The PDK used here is ASAP7 with modified .lib files: the timing, capacitance and power values were changed, while the .lef, .gds and wire RC files are unchanged. All results below are for the modified .lib, and differ from what the original PDK gives.

File: config.mk
export PLATFORM = asap7
export DESIGN_NAME = q_8_29_rtl
export DESIGN_NICKNAME = d
export VERILOG_FILES = /design/src/rtl/q_8_29_rtl_pkg.sv /design/src/rtl/q_8_29_rtl_decoder.sv /design/src/rtl/q_8_29_rtl.sv
export SDC_FILE = /design/constraint.sdc
export NUM_CORES = 1
export LEC_CHECK = 0
export BUFFER_PORTS_ARGS = -buffer_cell BUFx4_ASAP7_75t_R
export CAP_MARGIN = 40
export CORE_AREA = 2.5 2.5 6.6 6.8
export CORNER = TC
export CTS_BUF_LIST = BUFx16f_ASAP7_75t_R
export DETAILED_ROUTE_END_ITERATION = 12
export DIE_AREA = 0 0 9.1 9.3
export HOLD_SLACK_MARGIN = 8.0
export PLACE_DENSITY = 0.56
export SYNTH_ARGS = -nofsm -noshare
export SYNTH_HDL_FRONTEND = slang
export SYNTH_SLANG_ARGS = --single-unit
export TC_NLDM_LIB_FILES = /design/modified/asap7sc7p5t_AO_RVT_TT_nldm_211120.lib /design/modified/asap7sc7p5t_INVBUF_RVT_TT_nldm_220122.lib /design/modified/asap7sc7p5t_OA_RVT_TT_nldm_211120.lib /design/modified/asap7sc7p5t_SIMPLE_RVT_TT_nldm_211120.lib /design/modified/asap7sc7p5t_SEQ_RVT_TT_nldm_220123.lib
File: constraint.sdc
# times in ps, capacitances in fF
create_clock -name clk -period 420 [get_ports clk]
set_input_delay 42 -clock clk [delete_from_list [all_inputs] [get_ports clk]]
set_output_delay 42 -clock clk [all_outputs]
set_load 0.5 [all_outputs]
File: src/rtl/q_8_29_rtl_pkg.sv
// Shared types for the q_8_29_rtl state machine: the 3-bit state enum
// whose encoding is also the externally visible state code.
package q_8_29_rtl_pkg;

  typedef enum logic [2:0] {
    S0 = 3'd0,
    S1 = 3'd1,
    S2 = 3'd2,
    S3 = 3'd3,
    S4 = 3'd4,
    S5 = 3'd5,
    S6 = 3'd6,
    S7 = 3'd7
  } state_e;

endpackage

File: src/rtl/q_8_29_rtl_decoder.sv
// 3-to-8 one-hot decoder: bit n of dec_out is set iff sel == n.
module decoder_3to8 (
  input  logic [2:0] sel,
  output logic [7:0] dec_out
);

  always_comb begin
    dec_out = 8'h00;
    dec_out[sel] = 1'b1;
  end

endmodule

File: src/rtl/q_8_29_rtl.sv
// Eight-state Moore FSM with two start paths (x via S1, y direct to S2),
// F/E branch selects, and a one-hot decode of the current state.
module q_8_29_rtl
  import q_8_29_rtl_pkg::*;
(
  input  logic       clk,
  input  logic       rst_b,
  input  logic       x,
  input  logic       y,
  input  logic       F,
  input  logic       E,
  output logic [2:0] state,
  output logic [7:0] dec_out
);

  state_e state_q;
  state_e state_d;

  // Each input is looked at only in the one state that consumes it.
  always_comb begin
    state_d = S0;
    case (state_q)
      S0: begin
        if (x)      state_d = S1;
        else if (y) state_d = S2;
        else        state_d = S0;
      end
      S1:      state_d = S2;
      S2:      state_d = F ? S3 : S4;
      S3:      state_d = S0;
      S4:      state_d = E ? S5 : S6;
      S5:      state_d = S0;
      S6:      state_d = S7;
      S7:      state_d = S0;
      default: state_d = S0;
    endcase
  end

  always_ff @(posedge clk or negedge rst_b) begin
    if (!rst_b) state_q <= S0;
    else        state_q <= state_d;
  end

  assign state = state_q;

  decoder_3to8 u_decoder (
    .sel     (state_q),
    .dec_out (dec_out)
  );

endmodule

File: asap7_excerpts/config.mk
# From asap7/config.mk (excerpt)
# The design's config.mk overrides what is set with ?=.
export DONT_USE_CELLS          = *x1p*_ASAP7* *xp*_ASAP7*
export DONT_USE_CELLS          += SDF* ICG*
export IO_PLACER_H             ?= M4
export IO_PLACER_V             ?= M5
export PLACE_DENSITY ?= 0.60
export MIN_ROUTING_LAYER       ?= M2
export MIN_CLK_ROUTING_LAYER   ?= M4
export MAX_ROUTING_LAYER       ?= M7
File: asap7_excerpts/tech.lef
# From asap7/lef/asap7_tech_1x_201209.lef (excerpt)
LAYER M1
  TYPE ROUTING ;
  DIRECTION VERTICAL ;
  PITCH 0.036 ;
  WIDTH 0.018 ;
END M1
LAYER M2
  TYPE ROUTING ;
  DIRECTION HORIZONTAL ;
  WIDTH 0.018 ;
  PITCH 0.045 0.036 ;
END M2
LAYER M3
  TYPE ROUTING ;
  DIRECTION VERTICAL ;
  PITCH 0.036 ;
  WIDTH 0.018 ;
END M3
LAYER M4
  TYPE ROUTING ;
  DIRECTION HORIZONTAL ;
  PITCH 0.048 ;
  WIDTH 0.024 ;
END M4
LAYER M5
  TYPE ROUTING ;
  DIRECTION VERTICAL ;
  PITCH 0.048 ;
  WIDTH 0.024 ;
END M5
LAYER M6
  TYPE ROUTING ;
  DIRECTION HORIZONTAL ;
  PITCH 0.064 ;
  WIDTH 0.032 ;
END M6
LAYER M7
  TYPE ROUTING ;
  DIRECTION VERTICAL ;
  PITCH 0.064 ;
  WIDTH 0.032 ;
  TYPE ROUTING ;
  DIRECTION VERTICAL ;
END M7
# From asap7/lef/asap7sc7p5t_28_R_1x_220121a.lef (excerpt)
SITE asap7sc7p5t
  CLASS CORE ;
  SIZE 0.054 BY 0.270 ;
END asap7sc7p5t
File: asap7_excerpts/setRC.tcl
# From asap7/setRC.tcl (excerpt)
# kohm/um and fF/um, for estimates until the routed wires are extracted.
set_layer_rc -layer M2 -resistance 4.62311E-02 -capacitance 1.84542E-01
set_layer_rc -layer M3 -resistance 3.63251E-02 -capacitance 1.53955E-01
set_layer_rc -layer M4 -resistance 2.03083E-02 -capacitance 1.89434E-01
set_layer_rc -layer M5 -resistance 1.93005E-02 -capacitance 1.71593E-01
set_layer_rc -layer M6 -resistance 1.18619E-02 -capacitance 1.76146E-01
set_layer_rc -layer M7 -resistance 1.25311E-02 -capacitance 1.47030E-01
set_wire_rc -signal -resistance 3.23151E-02 -capacitance 1.73323E-01
set_wire_rc -clock -resistance 5.13971E-02 -capacitance 1.44549E-01
File: asap7_excerpts/modified/cells.lib
/* modified .lib (not the original values) */
/* An excerpt, not the whole library; the values are the modified ones that the flow read. It holds,
   for a selection of cell families, the type with the most total area after synthesis of the first
   run. Some cells of the worst setup path after synthesis of the first run are included. Delay
   tables are given for some arcs of that path, cut to the rows and columns near its slews and
   loads. Of an arc's conditions, only those that set its delay on the path are kept. The other
   tables are samples, cut to their first index points. All files have the units and conditions of
   the first. Everything else is left out. */
/* /design/modified/asap7sc7p5t_AO_RVT_TT_nldm_211120.lib (modified) */
library (asap7sc7p5t_AO_RVT_TT_nldm_211120) {
  delay_model : table_lookup;
  capacitive_load_unit (1,ff);
  leakage_power_unit : "1pW";
  time_unit : "1ps";
  voltage_unit : "1V";
  nom_voltage : 0.7;
  lu_table_template (delay_template_7x7_x1) {
    variable_1 : input_net_transition;
    variable_2 : total_output_net_capacitance;
  }
  cell (AO211x2_ASAP7_75t_R) {
    area : 0.23328;
    leakage_power () {
      value : 322.956;
    }
    pin (Y) {
      direction : output;
      function : "(A1 * A2) + (B) + (C)";
      max_capacitance : 92.16;
      timing () {
        related_pin : "A1";
        timing_sense : positive_unate;
        timing_type : combinational;
        cell_rise (delay_template_7x7_x1) {
          index_1 ("5, 10");
          index_2 ("1.44, 2.88");
          values ( \
            "40.703, 46.5592", \
            "42.7685, 48.6591" \
          );
        }
      }
    }
    pin (A1) {
      direction : input;
      capacitance : 0.850373;
    }
    pin (A2) {
      direction : input;
      capacitance : 0.801247;
    }
    pin (B) {
      direction : input;
      capacitance : 0.770926;
    }
    pin (C) {
      direction : input;
      capacitance : 0.808277;
    }
  }
}
/* /design/modified/asap7sc7p5t_INVBUF_RVT_TT_nldm_220122.lib (modified) */
library (asap7sc7p5t_INVBUF_RVT_TT_nldm_211120) {
  lu_table_template (delay_template_7x7_x1) {
    variable_1 : input_net_transition;
    variable_2 : total_output_net_capacitance;
  }
  power_lut_template (power_template_7x7_x1) {
    variable_1 : input_transition_time;
    variable_2 : total_output_net_capacitance;
  }
  cell (BUFx2_ASAP7_75t_R) {
    area : 0.0729;
    leakage_power () {
      value : 165.075;
    }
    pin (Y) {
      direction : output;
      function : "A";
      max_capacitance : 92.16;
      internal_power () {
        related_pin : "A";
        rise_power (power_template_7x7_x1) {
          index_1 ("5, 10, 20");
          index_2 ("1.44, 2.88, 5.76");
          values ( \
            "0.14251, 0.149325, 0.155479", \
            "0.139521, 0.145771, 0.15274", \
            "0.1333, 0.137289, 0.141764" \
          );
        }
      }
    }
    pin (A) {
      direction : input;
      capacitance : 0.42208;
    }
  }
  cell (BUFx6f_ASAP7_75t_R) {
    area : 0.1458;
    pin (Y) {
      direction : output;
      function : "A";
      max_capacitance : 184.32;
      timing () {
        related_pin : "A";
        timing_sense : positive_unate;
        timing_type : combinational;
        cell_fall (delay_template_7x7_x1) {
          index_1 ("10, 20");
          index_2 ("2.88, 5.76, 11.52");
          values ( \
            "29.1816, 32.8947, 39.1109", \
            "35.0797, 38.7402, 44.9571" \
          );
        }
      }
    }
    pin (A) {
      direction : input;
      capacitance : 0.950267;
    }
  }
  cell (INVx1_ASAP7_75t_R) {
    area : 0.04374;
    leakage_power () {
      value : 70.0876;
    }
    pin (Y) {
      direction : output;
      function : "!A";
      max_capacitance : 46.08;
      timing () {
        related_pin : "A";
        timing_sense : negative_unate;
        timing_type : combinational;
        cell_rise (delay_template_7x7_x1) {
          index_1 ("5, 10");
          index_2 ("0.72, 1.44, 2.88");
          values ( \
            "7.59787, 10.8254, 17.1331", \
            "9.5693, 12.7775, 19.0442" \
          );
        }
      }
    }
    pin (A) {
      direction : input;
      capacitance : 0.495942;
    }
  }
}
/* /design/modified/asap7sc7p5t_OA_RVT_TT_nldm_211120.lib (modified) */
library (asap7sc7p5t_OA_RVT_TT_nldm_211120) {
  lu_table_template (delay_template_7x7_x1) {
    variable_1 : input_net_transition;
    variable_2 : total_output_net_capacitance;
  }
  cell (OA211x2_ASAP7_75t_R) {
    area : 0.11664;
    leakage_power () {
      value : 177.46;
    }
    pin (Y) {
      direction : output;
      function : "(A1 * B * C) + (A2 * B * C)";
      max_capacitance : 92.16;
    }
    pin (A1) {
      direction : input;
      capacitance : 0.434402;
    }
    pin (A2) {
      direction : input;
      capacitance : 0.460048;
    }
    pin (B) {
      direction : input;
      capacitance : 0.350493;
    }
    pin (C) {
      direction : input;
      capacitance : 0.359964;
    }
  }
  cell (OA21x2_ASAP7_75t_R) {
    area : 0.10206;
    pin (Y) {
      direction : output;
      function : "(A1 * B) + (A2 * B)";
      max_capacitance : 92.16;
      timing () {
        related_pin : "B";
        timing_sense : positive_unate;
        timing_type : combinational;
        when : "(A1 * !A2)";
        cell_fall (delay_template_7x7_x1) {
          index_1 ("5, 10, 20");
          index_2 ("1.44, 2.88");
          values ( \
            "23.6725, 27.8552", \
            "26.1941, 30.373", \
            "31.2305, 35.4094" \
          );
        }
      }
    }
    pin (A1) {
      direction : input;
      capacitance : 0.493669;
    }
    pin (A2) {
      direction : input;
      capacitance : 0.520553;
    }
    pin (B) {
      direction : input;
      capacitance : 0.509662;
    }
  }
}
/* /design/modified/asap7sc7p5t_SIMPLE_RVT_TT_nldm_211120.lib (modified) */
library (asap7sc7p5t_SIMPLE_RVT_TT_nldm_211120) {
  lu_table_template (delay_template_7x7_x1) {
    variable_1 : input_net_transition;
    variable_2 : total_output_net_capacitance;
  }
  power_lut_template (power_template_7x7_x1) {
    variable_1 : input_transition_time;
    variable_2 : total_output_net_capacitance;
  }
  cell (AND3x1_ASAP7_75t_R) {
    area : 0.08748;
    leakage_power () {
      value : 182.376;
    }
    pin (Y) {
      direction : output;
      function : "(A * B * C)";
      max_capacitance : 46.08;
      timing () {
        related_pin : "A";
        timing_sense : positive_unate;
        timing_type : combinational;
        cell_rise (delay_template_7x7_x1) {
          index_1 ("5, 10, 20");
          index_2 ("0.72, 1.44, 2.88");
          values ( \
            "30.4454, 35.703, 44.6943", \
            "32.2466, 37.5699, 46.458", \
            "36.2305, 41.4007, 50.3764" \
          );
        }
      }
      internal_power () {
        related_pin : "C";
        rise_power (power_template_7x7_x1) {
          index_1 ("5, 10, 20");
          index_2 ("0.72, 1.44");
          values ( \
            "0.0923038, 0.0963302", \
            "0.0892685, 0.0931104", \
            "0.0847936, 0.0882794" \
          );
        }
      }
    }
    pin (A) {
      direction : input;
      capacitance : 0.442316;
    }
    pin (B) {
      direction : input;
      capacitance : 0.414761;
    }
    pin (C) {
      direction : input;
      capacitance : 0.414217;
    }
  }
  cell (OR2x2_ASAP7_75t_R) {
    area : 0.08748;
    pin (Y) {
      direction : output;
      function : "(A) + (B)";
      max_capacitance : 92.16;
      timing () {
        related_pin : "B";
        timing_sense : positive_unate;
        timing_type : combinational;
        cell_fall (delay_template_7x7_x1) {
          index_1 ("20, 40, 80, 160");
          index_2 ("1.44, 2.88");
          values ( \
            "30.8735, 34.7431", \
            "37.5907, 41.5183", \
            "47.0701, 51.1732", \
            "60.0067, 64.4525" \
          );
        }
      }
    }
    pin (A) {
      direction : input;
      capacitance : 0.496583;
    }
    pin (B) {
      direction : input;
      capacitance : 0.510349;
    }
  }
  cell (OR3x1_ASAP7_75t_R) {
    area : 0.08748;
    leakage_power () {
      value : 118.544;
    }
    pin (Y) {
      direction : output;
      function : "(A) + (B) + (C)";
      max_capacitance : 46.08;
    }
    pin (A) {
      direction : input;
      capacitance : 0.579679;
    }
    pin (B) {
      direction : input;
      capacitance : 0.542001;
    }
    pin (C) {
      direction : input;
      capacitance : 0.542281;
    }
  }
  cell (TIEHIx1_ASAP7_75t_R) {
    area : 0.04374;
    leakage_power () {
      value : 1.26264;
    }
    pin (H) {
      direction : output;
      function : "1";
    }
  }
}
/* /design/modified/asap7sc7p5t_SEQ_RVT_TT_nldm_220123.lib (modified) */
library (asap7sc7p5t_SEQ_RVT_TT_nldm_220123) {
  lu_table_template (delay_template_7x7) {
    variable_1 : input_net_transition;
    variable_2 : total_output_net_capacitance;
  }
  power_lut_template (passive_power_template_7x1) {
    variable_1 : input_transition_time;
  }
  cell (DFFASRHQNx1_ASAP7_75t_R) {
    area : 0.37908;
    leakage_power () {
      value : 551.14;
    }
    pin (QN) {
      direction : output;
      function : "IQN";
      max_capacitance : 46.08;
      timing () {
        related_pin : "CLK";
        timing_sense : non_unate;
        timing_type : rising_edge;
        cell_fall (delay_template_7x7) {
          index_1 ("5, 10, 20");
          index_2 ("2.88, 5.76, 11.52");
          values ( \
            "71.2491, 85.484, 108.396", \
            "73.0821, 87.317, 110.234", \
            "76.6446, 90.882, 113.801" \
          );
        }
      }
    }
    pin (CLK) {
      direction : input;
      capacitance : 0.495302;
      internal_power () {
        when : "(!D * !RESETN * !SETN * !QN)";
        rise_power (passive_power_template_7x1) {
          index_1 ("5, 10");
          values ( \
            "0.248323, 0.24562" \
          );
        }
      }
    }
    pin (D) {
      direction : input;
      capacitance : 0.600997;
    }
    pin (RESETN) {
      direction : input;
      capacitance : 0.791575;
    }
    pin (SETN) {
      direction : input;
      capacitance : 1.15501;
    }
    ff (IQN,IQNN) {
      clear : "!SETN";
      clocked_on : "CLK";
      next_state : "!D";
      preset : "!RESETN";
    }
  }
}
Results with the modified .lib:
The excerpt's cells in the synthesized netlist of the first run
{"cell_type": "DFFASRHQNx1", "count": 3, "total_area_um2": 1.137}
{"cell_type": "AND3x1", "count": 7, "total_area_um2": 0.612}
{"cell_type": "BUFx2", "count": 6, "total_area_um2": 0.437}
{"cell_type": "AO211x2", "count": 1, "total_area_um2": 0.233}
{"cell_type": "OA211x2", "count": 2, "total_area_um2": 0.233}
{"cell_type": "OR3x1", "count": 2, "total_area_um2": 0.175}
{"cell_type": "BUFx6f", "count": 1, "total_area_um2": 0.146}
{"cell_type": "INVx1", "count": 3, "total_area_um2": 0.131}
{"cell_type": "OA21x2", "count": 1, "total_area_um2": 0.102}
{"cell_type": "OR2x2", "count": 1, "total_area_um2": 0.087}
{"cell_type": "TIEHIx1", "count": 1, "total_area_um2": 0.044}
{"cell_type": "types not in the excerpt (7)", "count": 9, "total_area_um2": 0.860}
{"cell_type": "total", "count": 37, "total_area_um2": 4.199}

Slew, load and delay along the worst setup path after synthesis of the first run
OpenSTA, ideal clock, no wires.
{"block": "synth_path_start", "kind": "reg-to-reg", "launch_clk_at_ps": 0.0}
{"cell_type": "DFFASRHQNx1", "pins": "CLK->QN", "edges": "rise->fall", "in_slew_ps": 0.0, "fanout": 7, "load_cap_fF": 5.41, "cell_delay_ps": 81.9, "out_arrival_ps": 81.9}
{"cell_type": "OR2x2", "pins": "B->Y", "edges": "fall->fall", "in_slew_ps": 57.5, "fanout": 2, "load_cap_fF": 1.41, "cell_delay_ps": 41.6, "out_arrival_ps": 123.5}
{"cell_type": "OA21x2", "pins": "B->Y", "edges": "fall->fall", "in_slew_ps": 14.3, "fanout": 1, "load_cap_fF": 0.46, "cell_delay_ps": 25.5, "out_arrival_ps": 149.0}
{"cell_type": "OA211x2", "pins": "A2->Y", "edges": "fall->fall", "in_slew_ps": 11.3, "fanout": 1, "load_cap_fF": 0.95, "cell_delay_ps": 44.7, "out_arrival_ps": 193.7}
{"cell_type": "BUFx6f", "pins": "A->Y", "edges": "fall->fall", "in_slew_ps": 19.5, "fanout": 1, "load_cap_fF": 0.60, "cell_delay_ps": 31.9, "out_arrival_ps": 225.6}
{"block": "synth_capture", "arrival_ps": 225.6, "required_ps": 410.9, "setup_slack_ps": 185.3}

Results with the modified .lib:
==> impl_summary.txt, run 1 <==
----------------------------------------------------
[Cells and area]
  Storage cell area ... 1.14 sq um
  Max FFs per register ... 3
  Area occupied by multi-input gates ... about 1.8 sq um
  Number of fillers in the final layout ... 90
  Area growth from synthesis to layout ... 68.1%
  Proportion of layout cells with a drive suffix above 1 ... 58.8%
  Layout net count ... 58
  Number of diodes ... 0

[Synthesis]
  Share of synthesized registers carrying an async set or reset ... 100%
  Synth cell count leaders ... AND3x1_ASAP7_75t_R, BUFx2_ASAP7_75t_R, DFFASRHQNx1_ASAP7_75t_R, INVx1_ASAP7_75t_R
  Number of instances in the synthesized netlist ... 37
  Register area share after synthesis ... 27.1%
  #FFs+latches synth ... 3
  Cell accounting for the most synthesized area ... DFFASRHQNx1_ASAP7_75t_R
  Top area cells in the synthesized netlist ... DFFASRHQNx1_ASAP7_75t_R, AND3x1_ASAP7_75t_R, BUFx2_ASAP7_75t_R
  Avg Inst Size Synth ... approximately 0.11 sq um
  Yosys Warn Count ... 1
  Count of cell types in the netlist ... 18
  Most instantiated library cell after synthesis ... AND3x1_ASAP7_75t_R
  Main synth FF type ... DFFASRHQNx1_ASAP7_75t_R
  Share of the synthesized area in the top cell type ... 27.1%
  Total standard cell area after synthesis ... 4.20 sq um

[Die]
  Number of top-level pins ... 17
  Area of the core region ... 16.4 sq um
  Starting Density ... around a quarter
  Total number of placement rows ... 15
  Height of the die ... 9.30 um
  Die width ... slightly above 9 um
  Full die area ... 84.6 sq um

[Clock network]
  Number of H-tree branching levels ... 1
  Register clock-pin slew on the reported worst setup and hold paths ... around 11 ps
  Post-CTS repair timing setup buffer count ... 0
  Post-CTS Hold Buffers ... 1
  Clock root buffer ... BUFx16f_ASAP7_75t_R
  Largest buffer count on any clock path ... 2
  Clock tree from TritonCTS ... done
  Clock latency at the later pin of the worst-skew pair ... 57 ps
  Total clock buffers created by CTS ... 3
  Post-cts gate resize count ... 0
  Number of sinks driven by the clock tree ... 3

[Setup path]
  Kind of capture point of the worst setup path ... output pin
  Crit path arrival time ... 270 ps
  Worst Setup Start Kind ... register
  Worst endpoint required time ... roughly 380 ps
  Worst-path cell with the longest stage delay ... DFFASRHQNx1_ASAP7_75t_R
  Crit-path max cell delay ... 89 ps
  Series of cell instances along the critical path ... AND2x2 > AND2x2 > BUFx4
  Category of the critical setup timing path ... register to output pin
  Crit path top cell by count ... AND2x2_ASAP7_75t_R
  Critical Path Fanout Max ... 7
  Critical path launch point ... state[1]$_DFF_PN0_
  Reg-to-reg critical path startpoint ... state[1]$_DFF_PN0_

[Drt]
  DRC violations left ... 0
  Via total after detailed routing ... 317
  Pre-antenna DRT Iters ... 2
  Drt first-iter violations ... 11
  Routed wire per std cell ... approximately 1.3 um
  Total wirelength of the detailed-routed design ... slightly above 100 um
  Final antenna-violating net count ... 0
  Via density per instance ... 3.91

[Pwr]
  Maximum vdd ir drop ... 3.69 mV
  Tot Pwr ... 0.000115 W
  Total leakage power ... 8.77 nW
  Power density relative to cell area ... 16,300 mW/mm^2

[Timing]
  Fmax ... 3200 MHz
  Final critical path time including I/O delays and setup ... about 310 ps
  Slew headroom ... 77.4%
  Setup clock skew after layout ... 0.883 ps
  RSZ-0062 raised after global routing ... false
  Final worst path period share ... 74.4%
  Slew at the pin closest to its max-slew limit ... a little over 70 ps
  Number of failing hold endpoints at the final stage ... 0
  Count of final max-slew check failures ... 0
  Setup Total Neg Slack ... 0 ps
  Final setup violating endpoints ... 0

[Place]
  Placed wire-length estimate after detailed placement ... 89.2 um
  Final weighted congestion in routability-driven placement ... 0.447
  Count of buffers inserted at the top-level ports ... 16

[Run]
  Max-Cap Viols ... 0

[Global route]
  Wire length of the first global-routing pass ... 163 um
  Number of global-route vias before repair ... approximately 330
  Grt ovf ... 0
  Pin count of the biggest net entering global routing ... 10
  Global router's overall resource usage ... 1.69%

[Worst hold path]
  Path type of the worst min-delay path ... input port to asynchronous set/reset pin

[Run status]
  Result of the run ... finished, final reports clean

----------------------------------------------------
-- path summary, 6_finish.rpt --
path	endpoint	slack, ps	cells past startpoint
max	dec_out[1]	108	3
min	state[0]$_DFF_PN0_	18	2
max reg2reg	state[0]$_DFF_PN0_	208	3
min reg2reg	state[2]$_DFF_PN0_	92	1
max in group asynchronous	state[2]$_DFF_PN0_	387	2
min in group clk	state[2]$_DFF_PN0_	44	3
-- kinds of logic after synthesis --
group,Yosys count,share of synthesized area (%)
buffers and inverters,15,28.5
AND/OR/NAND/NOR,12,25.0
other,1,1.04
AO/OA/AOI/OAI,6,18.4
flip-flops,3,27.1
-- final cells by class --
class                           instances  area share, %
Clock buffer                            3           13.6
Clock inverter                          1          0.620
Multi-Input combinational cell         18           25.8
Timing Repair Buffer                   17           24.2
Inverter                                6           5.37
Tie cell                                3           1.86
Sequential cell                         3           16.1
Tap cell                               30           12.4
-- critical path: cells and delay by family (launching register included) --
kind / cells / cell delay, ps
DFF: 1 / 89
buffers and inverters: 1 / 42
and+or+nand+nor: 2 / 82
-- metal layers --
metal	GRT usage, %	vias to the layer above	wire (um)
M4	2.33	13	20
M3	2.43	22	38
M6	0	0	0
M1	-	137	-
M7	0	-	0
M2	2.64	145	32
M5	1.24	0	12
-- cells in the final DEF, fill, tap and decap left out --
cell / instances
BUFx2_ASAP7_75t_R: 1
AO211x2_ASAP7_75t_R: 1
INVx3_ASAP7_75t_R: 1
BUFx16f_ASAP7_75t_R: 3
AO21x1_ASAP7_75t_R: 1
OR2x2_ASAP7_75t_R: 1
INVx2_ASAP7_75t_R: 1
INVx6_ASAP7_75t_R: 1
TIEHIx1_ASAP7_75t_R: 3
AOI21x1_ASAP7_75t_R: 1
BUFx4_ASAP7_75t_R: 16
AND3x1_ASAP7_75t_R: 7
OA21x2_ASAP7_75t_R: 1
INVx1_ASAP7_75t_R: 4
AND2x2_ASAP7_75t_R: 2
OR3x1_ASAP7_75t_R: 2
OA211x2_ASAP7_75t_R: 2
DFFASRHQNx1_ASAP7_75t_R: 3
-- power breakdown --
part | switching (W) | internal, W | total, W
clock network | 0.00000750 | 0.0000404 | 0.0000479
logic | 0.0000159 | 0.0000294 | 0.0000453
registers | 0.00000900 | 0.0000131 | 0.0000221
-- metrics by stage --
step / setup slack (ps) / util (%) / area [sq um] / hold slack, ps / instances
global route: 99.4 / 43.0 / 7.06 / 18.3 / 81
floorplan: 185 / - / 4.29 / 19.6 / 39
global placement: 166 / 36.4 / 5.98 / 51.6 / 76
finish: 108 / 43.0 / 7.06 / 17.5 / 81
detailed placement: 168 / 36.4 / 5.98 / 51.4 / 76
CTS: 106 / 43.0 / 7.06 / 17.4 / 81
Power figures use the tool's default switching activity.
==> inputs of run 2 (changes only) <==
Settings changed: ABC_AREA set to 1, PLACE_DENSITY 0.56 to 0.6.
Clock period 420 ps to 260 ps, I/O delays scaled along.
Results with the modified .lib:
==> impl_summary.txt, run 2 <==
----------------------------------------------------
[Timing]
  Final setup violating endpoints ... 5
  Setup clock skew after layout ... 0.920 ps
  Setup Total Neg Slack ... -25.8 ps
  Final worst path period share ... 104%
  Number of failing hold endpoints at the final stage ... 0
  Worst hold slack ... 34.3 ps
  Final critical path time including I/O delays and setup ... 270 ps
  Slew at the pin closest to its max-slew limit ... around 65 ps
  Slew headroom ... a little under 80%
  Count of final max-slew check failures ... 0
  Fmax ... around 3700 MHz
  Final setup margin ... -9.73 ps
  RSZ-0062 raised after global routing ... true

[Cells and area]
  Area growth from synthesis to layout ... 81.2%
  End-of-flow core utilization ... 50.6%
  Top library cells by usage in the layout, fill and taps aside ... BUFx4_ASAP7_75t_R, BUFx3_ASAP7_75t_R, AND3x1_ASAP7_75t_R, BUFx6f_ASAP7_75t_R, INVx1_ASAP7_75t_R
  Number of diodes ... 0
  Number of fillers in the final layout ... 96
  Max FFs per register ... 3
  Layout net count ... between 60 and 70
  Proportion of layout cells with a drive suffix above 1 ... between 50% and 60%

[Clock network]
  Largest buffer count on any clock path ... 2
  Clock tree from TritonCTS ... done
  Clock root buffer ... BUFx16f_ASAP7_75t_R
  Total clock buffers created by CTS ... 3
  Number of sinks driven by the clock tree ... 3
  Register clock-pin slew on the reported worst setup and hold paths ... 11 ps
  Clock latency at the later pin of the worst-skew pair ... between 50 and 60 ps
  Number of H-tree branching levels ... 1

[Global route]
  Grt ovf ... 0
  Pin count of the biggest net entering global routing ... 9
  Number of global-route vias before repair ... 393
  Global router's overall resource usage ... 1.93%
  Wire length of the first global-routing pass ... 189 um

[Pwr]
  Sequential group share of total power ... 14.8%
  Internal Pwr Total ... 0.000151 W
  Total leakage power ... 11.5 nW
  Share of power burned in the clock network ... 36.7%
  Part of the power in combinational logic ... between 40% and 50%
  Switching portion of total power ... ~29%
  Power density relative to cell area ... roughly 26,000 mW/mm^2
  Tot Pwr ... between 0.0002 and 0.00025 W
  Maximum vdd ir drop ... 5.22 mV
  Net switching power ... 0.0000603 W

[Synthesis]
  Register area share after synthesis ... roughly a quarter
  Synth cell count leaders ... AND3x1_ASAP7_75t_R, BUFx2_ASAP7_75t_R, INVx1_ASAP7_75t_R
  Avg Inst Size Synth ... 0.114 sq um
  Share of the synthesized area in the top cell type ... between 20% and 30%
  Count of cell types in the netlist ... 17
  Main synth FF type ... DFFASRHQNx1_ASAP7_75t_R
  Cell accounting for the most synthesized area ... DFFASRHQNx1_ASAP7_75t_R
  Top area cells in the synthesized netlist ... DFFASRHQNx1_ASAP7_75t_R, AND3x1_ASAP7_75t_R, BUFx2_ASAP7_75t_R
  Number of instances in the synthesized netlist ... 40
  Yosys Warn Count ... 1
  Total standard cell area after synthesis ... 4.58 sq um
  Share of synthesized registers carrying an async set or reset ... 100%
  #FFs+latches synth ... 3

[Die]
  Number of top-level pins ... 17
  Die width ... 9.10 um
  Area of the core region ... 16.4 sq um
  Starting Density ... 27.9%
  Height of the die ... slightly above 9 um
  Full die area ... 84.6 sq um
  Total number of placement rows ... 15

[Setup path]
  Worst-path cell with the longest stage delay ... DFFASRHQNx1_ASAP7_75t_R
  Family with the most delay on the worst path ... flip-flops
  Worst endpoint required time ... 234 ps
  Critical Path Fanout Max ... 5
  Buffering stage count on the worst path with inverters included ... 2
  Kind of capture point of the worst setup path ... output pin
  Series of cell instances along the critical path ... BUFx3 > AND3x1 > BUFx6f
  Crit path arrival time ... 244 ps
  Category of the critical setup timing path ... register to output pin
  Crit-path max cell delay ... 75 ps
  Worst Setup Start Kind ... register

[Drt]
  Via density per instance ... 4.11
  Routed wire per std cell ... 1.33 um
  DRC violations left ... 0
  Drt first-iter violations ... 9
  Total wirelength of the detailed-routed design ... 122 um
  Final antenna-violating net count ... 0
  Via total after detailed routing ... 378
  Pre-antenna DRT Iters ... 2

[Run status]
  Result of the run ... finished, violations left
  Failing checks ... setup timing

[Run]
  Max-Cap Viols ... 0

[Place]
  Final weighted congestion in routability-driven placement ... 0.439
  Placed wire-length estimate after detailed placement ... ~94 um
  Count of buffers inserted at the top-level ports ... 16

[Worst hold path]
  Path type of the worst min-delay path ... input port to asynchronous set/reset pin

----------------------------------------------------
run 2: routing by layer:
layer | wire (um) | track usage (%) | vias to the layer above
M7 | 0 | 0 | -
M6 | 0 | 0 | 0
M5 | 9 | 1.67 | 0
M4 | 23 | 1.94 | 11
M3 | 50 | 2.97 | 22
M2 | 37 | 3.19 | 183
M1 | - | - | 162
run 2: layout make-up:
cell class                      instances  area [sq um]  area share, %
Clock buffer                            3         0.962           11.6
Clock inverter                          1        0.0437          0.527
Inverter                                7         0.394           4.75
Multi-Input combinational cell         18          1.84           22.1
Sequential cell                         3          1.14           13.7
Tap cell                               30         0.875           10.5
Tie cell                                3         0.131           1.58
Timing Repair Buffer                   27          2.92           35.1
run 2: cells by family (layout without fill, tap and decap cells):
group / count (synthesis) / count (layout) / synth area share (%)
AO/OA/AOI/OAI: 3 / 3 / 8.92
other: 1 / 3 / 0.955
AND/OR/NAND/NOR: 15 / 15 / 31.2
buffers and inverters: 18 / 38 / 34.1
flip-flops: 3 / 3 / 24.8
run 2: timing repair:
action	in CTS	in global routing
hold buffers	2	0
endpoints found under the setup margin	8	8
pin swaps	1	2
gates cloned	0	0
gates resized for setup	12	4
hold endpoints to repair	3	0
setup buffers	7	1
run 2: through the flow:
step                      instances  worst slack, ps  instance area (sq um)
after floorplan                  42             46.8                   4.67
after global placement           78             35.6                   6.08
after global routing             92            -16.9                   8.30
final                            92            -9.73                   8.30
after detailed placement         78             33.7                   6.08
after CTS                        91            -11.4                   8.11
run 2: worst min-delay path: cells and delay by family:
family / cells / cell delay [ps]
buf+inv: 3 / 95
run 2: worst paths after layout:
path / from / endpoint / slack [ps] / cells past startpoint
setup reg to reg: state[2]$_DFF_PN0_ / state[1]$_DFF_PN0_ / 8 / 5
setup / recovery: state[0]$_DFF_PN0_ / dec_out[2] / -10 / 3
hold reg to reg: state[0]$_DFF_PN0_ / state[1]$_DFF_PN0_ / 163 / 4
hold / removal: rst_b / state[1]$_DFF_PN0_ / 34 / 3
max in group asynchronous: rst_b / state[2]$_DFF_PN0_ / 212 / 3
min in group clk: F / state[2]$_DFF_PN0_ / 45 / 3
run 2: power by group through the flow:
| stage | Clock (W) | Sequential (W) | Combinational (W) |
|---|---|---|---|
| 5_1_grt | 0.0000799 | 0.0000323 | 0.000109 |
| 2_1_floorplan | 0 | 0.0000245 | 0.0000747 |
| 3_5_place_dp | 0 | 0.0000360 | 0.0000714 |
| 6_report | 0.0000777 | 0.0000313 | 0.000103 |
| 3_3_place_gp | 0 | 0.0000355 | 0.0000714 |
| 4_1_cts | 0.0000782 | 0.0000314 | 0.000100 |
==> inputs of run 3 (changes only) <==
Settings changed: PLACE_DENSITY 0.6 to 0.57.
Results with the modified .lib:
==> impl_summary.txt, run 3 (synthesized netlist as in run 2, its figures left out) <==
----------------------------------------------------
[Run status]
  Result of the run ... finished, violations left
  Failing checks ... setup timing

[Cells and area]
  Proportion of layout cells with a drive suffix above 1 ... 57.4%
  Max FFs per register ... 3
  Design area ... 8.11 sq um
  Number of diodes ... 0
  Area growth from synthesis to layout ... 77.1%
  Area occupied by multi-input gates ... 1.84 sq um
  Number of fillers in the final layout ... 92
  Layout net count ... 68
  Commonest non-fill, non-tap cell in the layout ... BUFx4_ASAP7_75t_R
  Count of placed standard cells in the final layout, fillers left out ... 91
  End-of-flow core utilization ... between 40% and 50%
  Storage cell area ... 1.14 sq um
  Top library cells by usage in the layout, fill and taps aside ... BUFx4_ASAP7_75t_R, AND3x1_ASAP7_75t_R, BUFx3_ASAP7_75t_R

[Die]
  Starting Density ... 27.9%
  Die width ... about 9.1 um
  Full die area ... ~85 sq um
  Number of top-level pins ... 17
  Area of the core region ... around 16 sq um
  Total number of placement rows ... 15
  Height of the die ... 9.30 um

[Clock network]
  Clock latency at the later pin of the worst-skew pair ... between 50 and 60 ps
  Register clock-pin slew on the reported worst setup and hold paths ... roughly 11 ps
  Largest buffer count on any clock path ... 2
  Clock tree from TritonCTS ... done
  Clock root buffer ... BUFx16f_ASAP7_75t_R
  Total clock buffers created by CTS ... 3
  Number of H-tree branching levels ... 1
  Number of sinks driven by the clock tree ... 3

[Setup path]
  Reg-to-reg critical path startpoint ... state[1]$_DFF_PN0_
  Crit-path max cell delay ... 73 ps
  Crit path arrival time ... 241 ps
  Category of the critical setup timing path ... register to output pin
  Kind of capture point of the worst setup path ... output pin
  Crit path top cell by count ... BUFx6f_ASAP7_75t_R
  Worst Setup Start Kind ... register
  Series of cell instances along the critical path ... BUFx6f > AND3x1 > BUFx6f
  Worst-path cell with the longest stage delay ... DFFASRHQNx1_ASAP7_75t_R
  Worst endpoint required time ... 234 ps
  Critical path launch point ... state[0]$_DFF_PN0_
  Critical Path Fanout Max ... 5

[Place]
  Number of placed cells counting well taps ... 78
  Placed wire-length estimate after detailed placement ... 94.6 um
  Count of buffers inserted at the top-level ports ... 16
  Cell area after placement ... a little over 6 sq um
  Final weighted congestion in routability-driven placement ... 0.460

[Timing]
  Slew at the pin closest to its max-slew limit ... 68.2 ps
  Worst hold slack ... 34.3 ps
  Final setup violating endpoints ... 3
  Final setup margin ... -7.10 ps
  Fmax ... 3740 MHz
  Final worst path period share ... 103%
  Count of final max-slew check failures ... 0
  Final critical path time including I/O delays and setup ... around 270 ps
  Number of failing hold endpoints at the final stage ... 0
  RSZ-0062 raised after global routing ... true
  Setup clock skew after layout ... 0.924 ps
  Slew headroom ... ~79%

[Pwr]
  Maximum vdd ir drop ... 5.55 mV
  Power density relative to cell area ... about 25,000 mW/mm^2
  Total leakage power ... approximately 11 nW

[Worst hold path]
  Path type of the worst min-delay path ... input port to asynchronous set/reset pin

[Global route]
  Global router's overall resource usage ... around 1.7%
  Most used routing layer ... M3
  Pin count of the biggest net entering global routing ... 9
  Number of global-route vias before repair ... 388
  Wire length of the first global-routing pass ... 180 um
  GR M3 Demand/Resource ... 3.11%
  Grt ovf ... 0
  M4 track demand over resource in global routing ... 0.893%
  M2 GRT Util ... 3.06%

[Drt]
  Drt first-iter violations ... 6
  Via density per instance ... 4.21
  Via total after detailed routing ... roughly 380
  DRC violations left ... 0
  Final antenna-violating net count ... 0
  Routed wire per std cell ... 1.26 um
  Pre-antenna DRT Iters ... 3
  Total wirelength of the detailed-routed design ... ~120 um

[Run]
  Max-Cap Viols ... 0

----------------------------------------------------
-- run 3: cell types whose count changed in the layout (fill, tap and decap cells not counted), sizes merged --
cell / delta
BUF: -1
-- run 3: path summary, 6_finish.rpt --
kind / slack (ps) / depth (start not counted) / to
setup reg to reg: 19 / 3 / state[2]$_DFF_PN0_
hold reg to reg: 159 / 3 / state[2]$_DFF_PN0_
max in group asynchronous: 211 / 3 / state[2]$_DFF_PN0_
min in group clk: 45 / 3 / state[2]$_DFF_PN0_
hold / removal: 34 / 3 / state[1]$_DFF_PN0_
setup / recovery: -7 / 3 / dec_out[2]
-- run 3: final cells by class --
type	instances	share of cell area, %
clock buffer	3	11.9
clock inverter	1	0.540
inverter	7	4.86
multi-input combinational	18	22.7
sequential	3	14.0
tap	30	10.8
tie	3	1.62
timing repair buffer	26	33.6
-- run 3: what timing repair did --
action                                  4_1_cts  5_1_grt
endpoints found under the hold margin         3        0
hold buffers                                  2        0
setup buffers                                 7        0
pin swaps                                     0        2
endpoints found under the setup margin        8        8
gates resized for setup                       9        4
-- run 3: metrics by stage --
step / setup TNS, ps / setup slack, ps / total power, W
after floorplan: 0 / 46.8 / 0.0000992
after global placement: 0 / 37.5 / 0.000108
after detailed placement: 0 / 36.2 / 0.000108
after CTS: -26.2 / -9.71 / 0.000207
after global routing: -44.6 / -13.4 / 0.000215
final: -18.9 / -7.10 / 0.000205
-- run 3: worst max-delay path: cells and delay by family, from the launching register on --
family	cells	cell delay [ps]
DFF	1	73
and+or+nand+nor	1	38
buffers and inverters	2	73
-- run 3: routing by layer --
layer	routed length [um]	part of all wire [%]	up-vias
M1	-	-	160
M2	42	37	189
M3	55	48	21
M4	7	6.1	13
M5	11	9.6	0
M6	0	0	0
M7	0	0	-
-- run 3: power by group --
group          internal (W)  switching, W  leakage, nW  total [W]
Combinational     0.0000610     0.0000359         8.08  0.0000969
Clock             0.0000653     0.0000116         1.89  0.0000769
Sequential        0.0000203     0.0000111        0.952  0.0000314
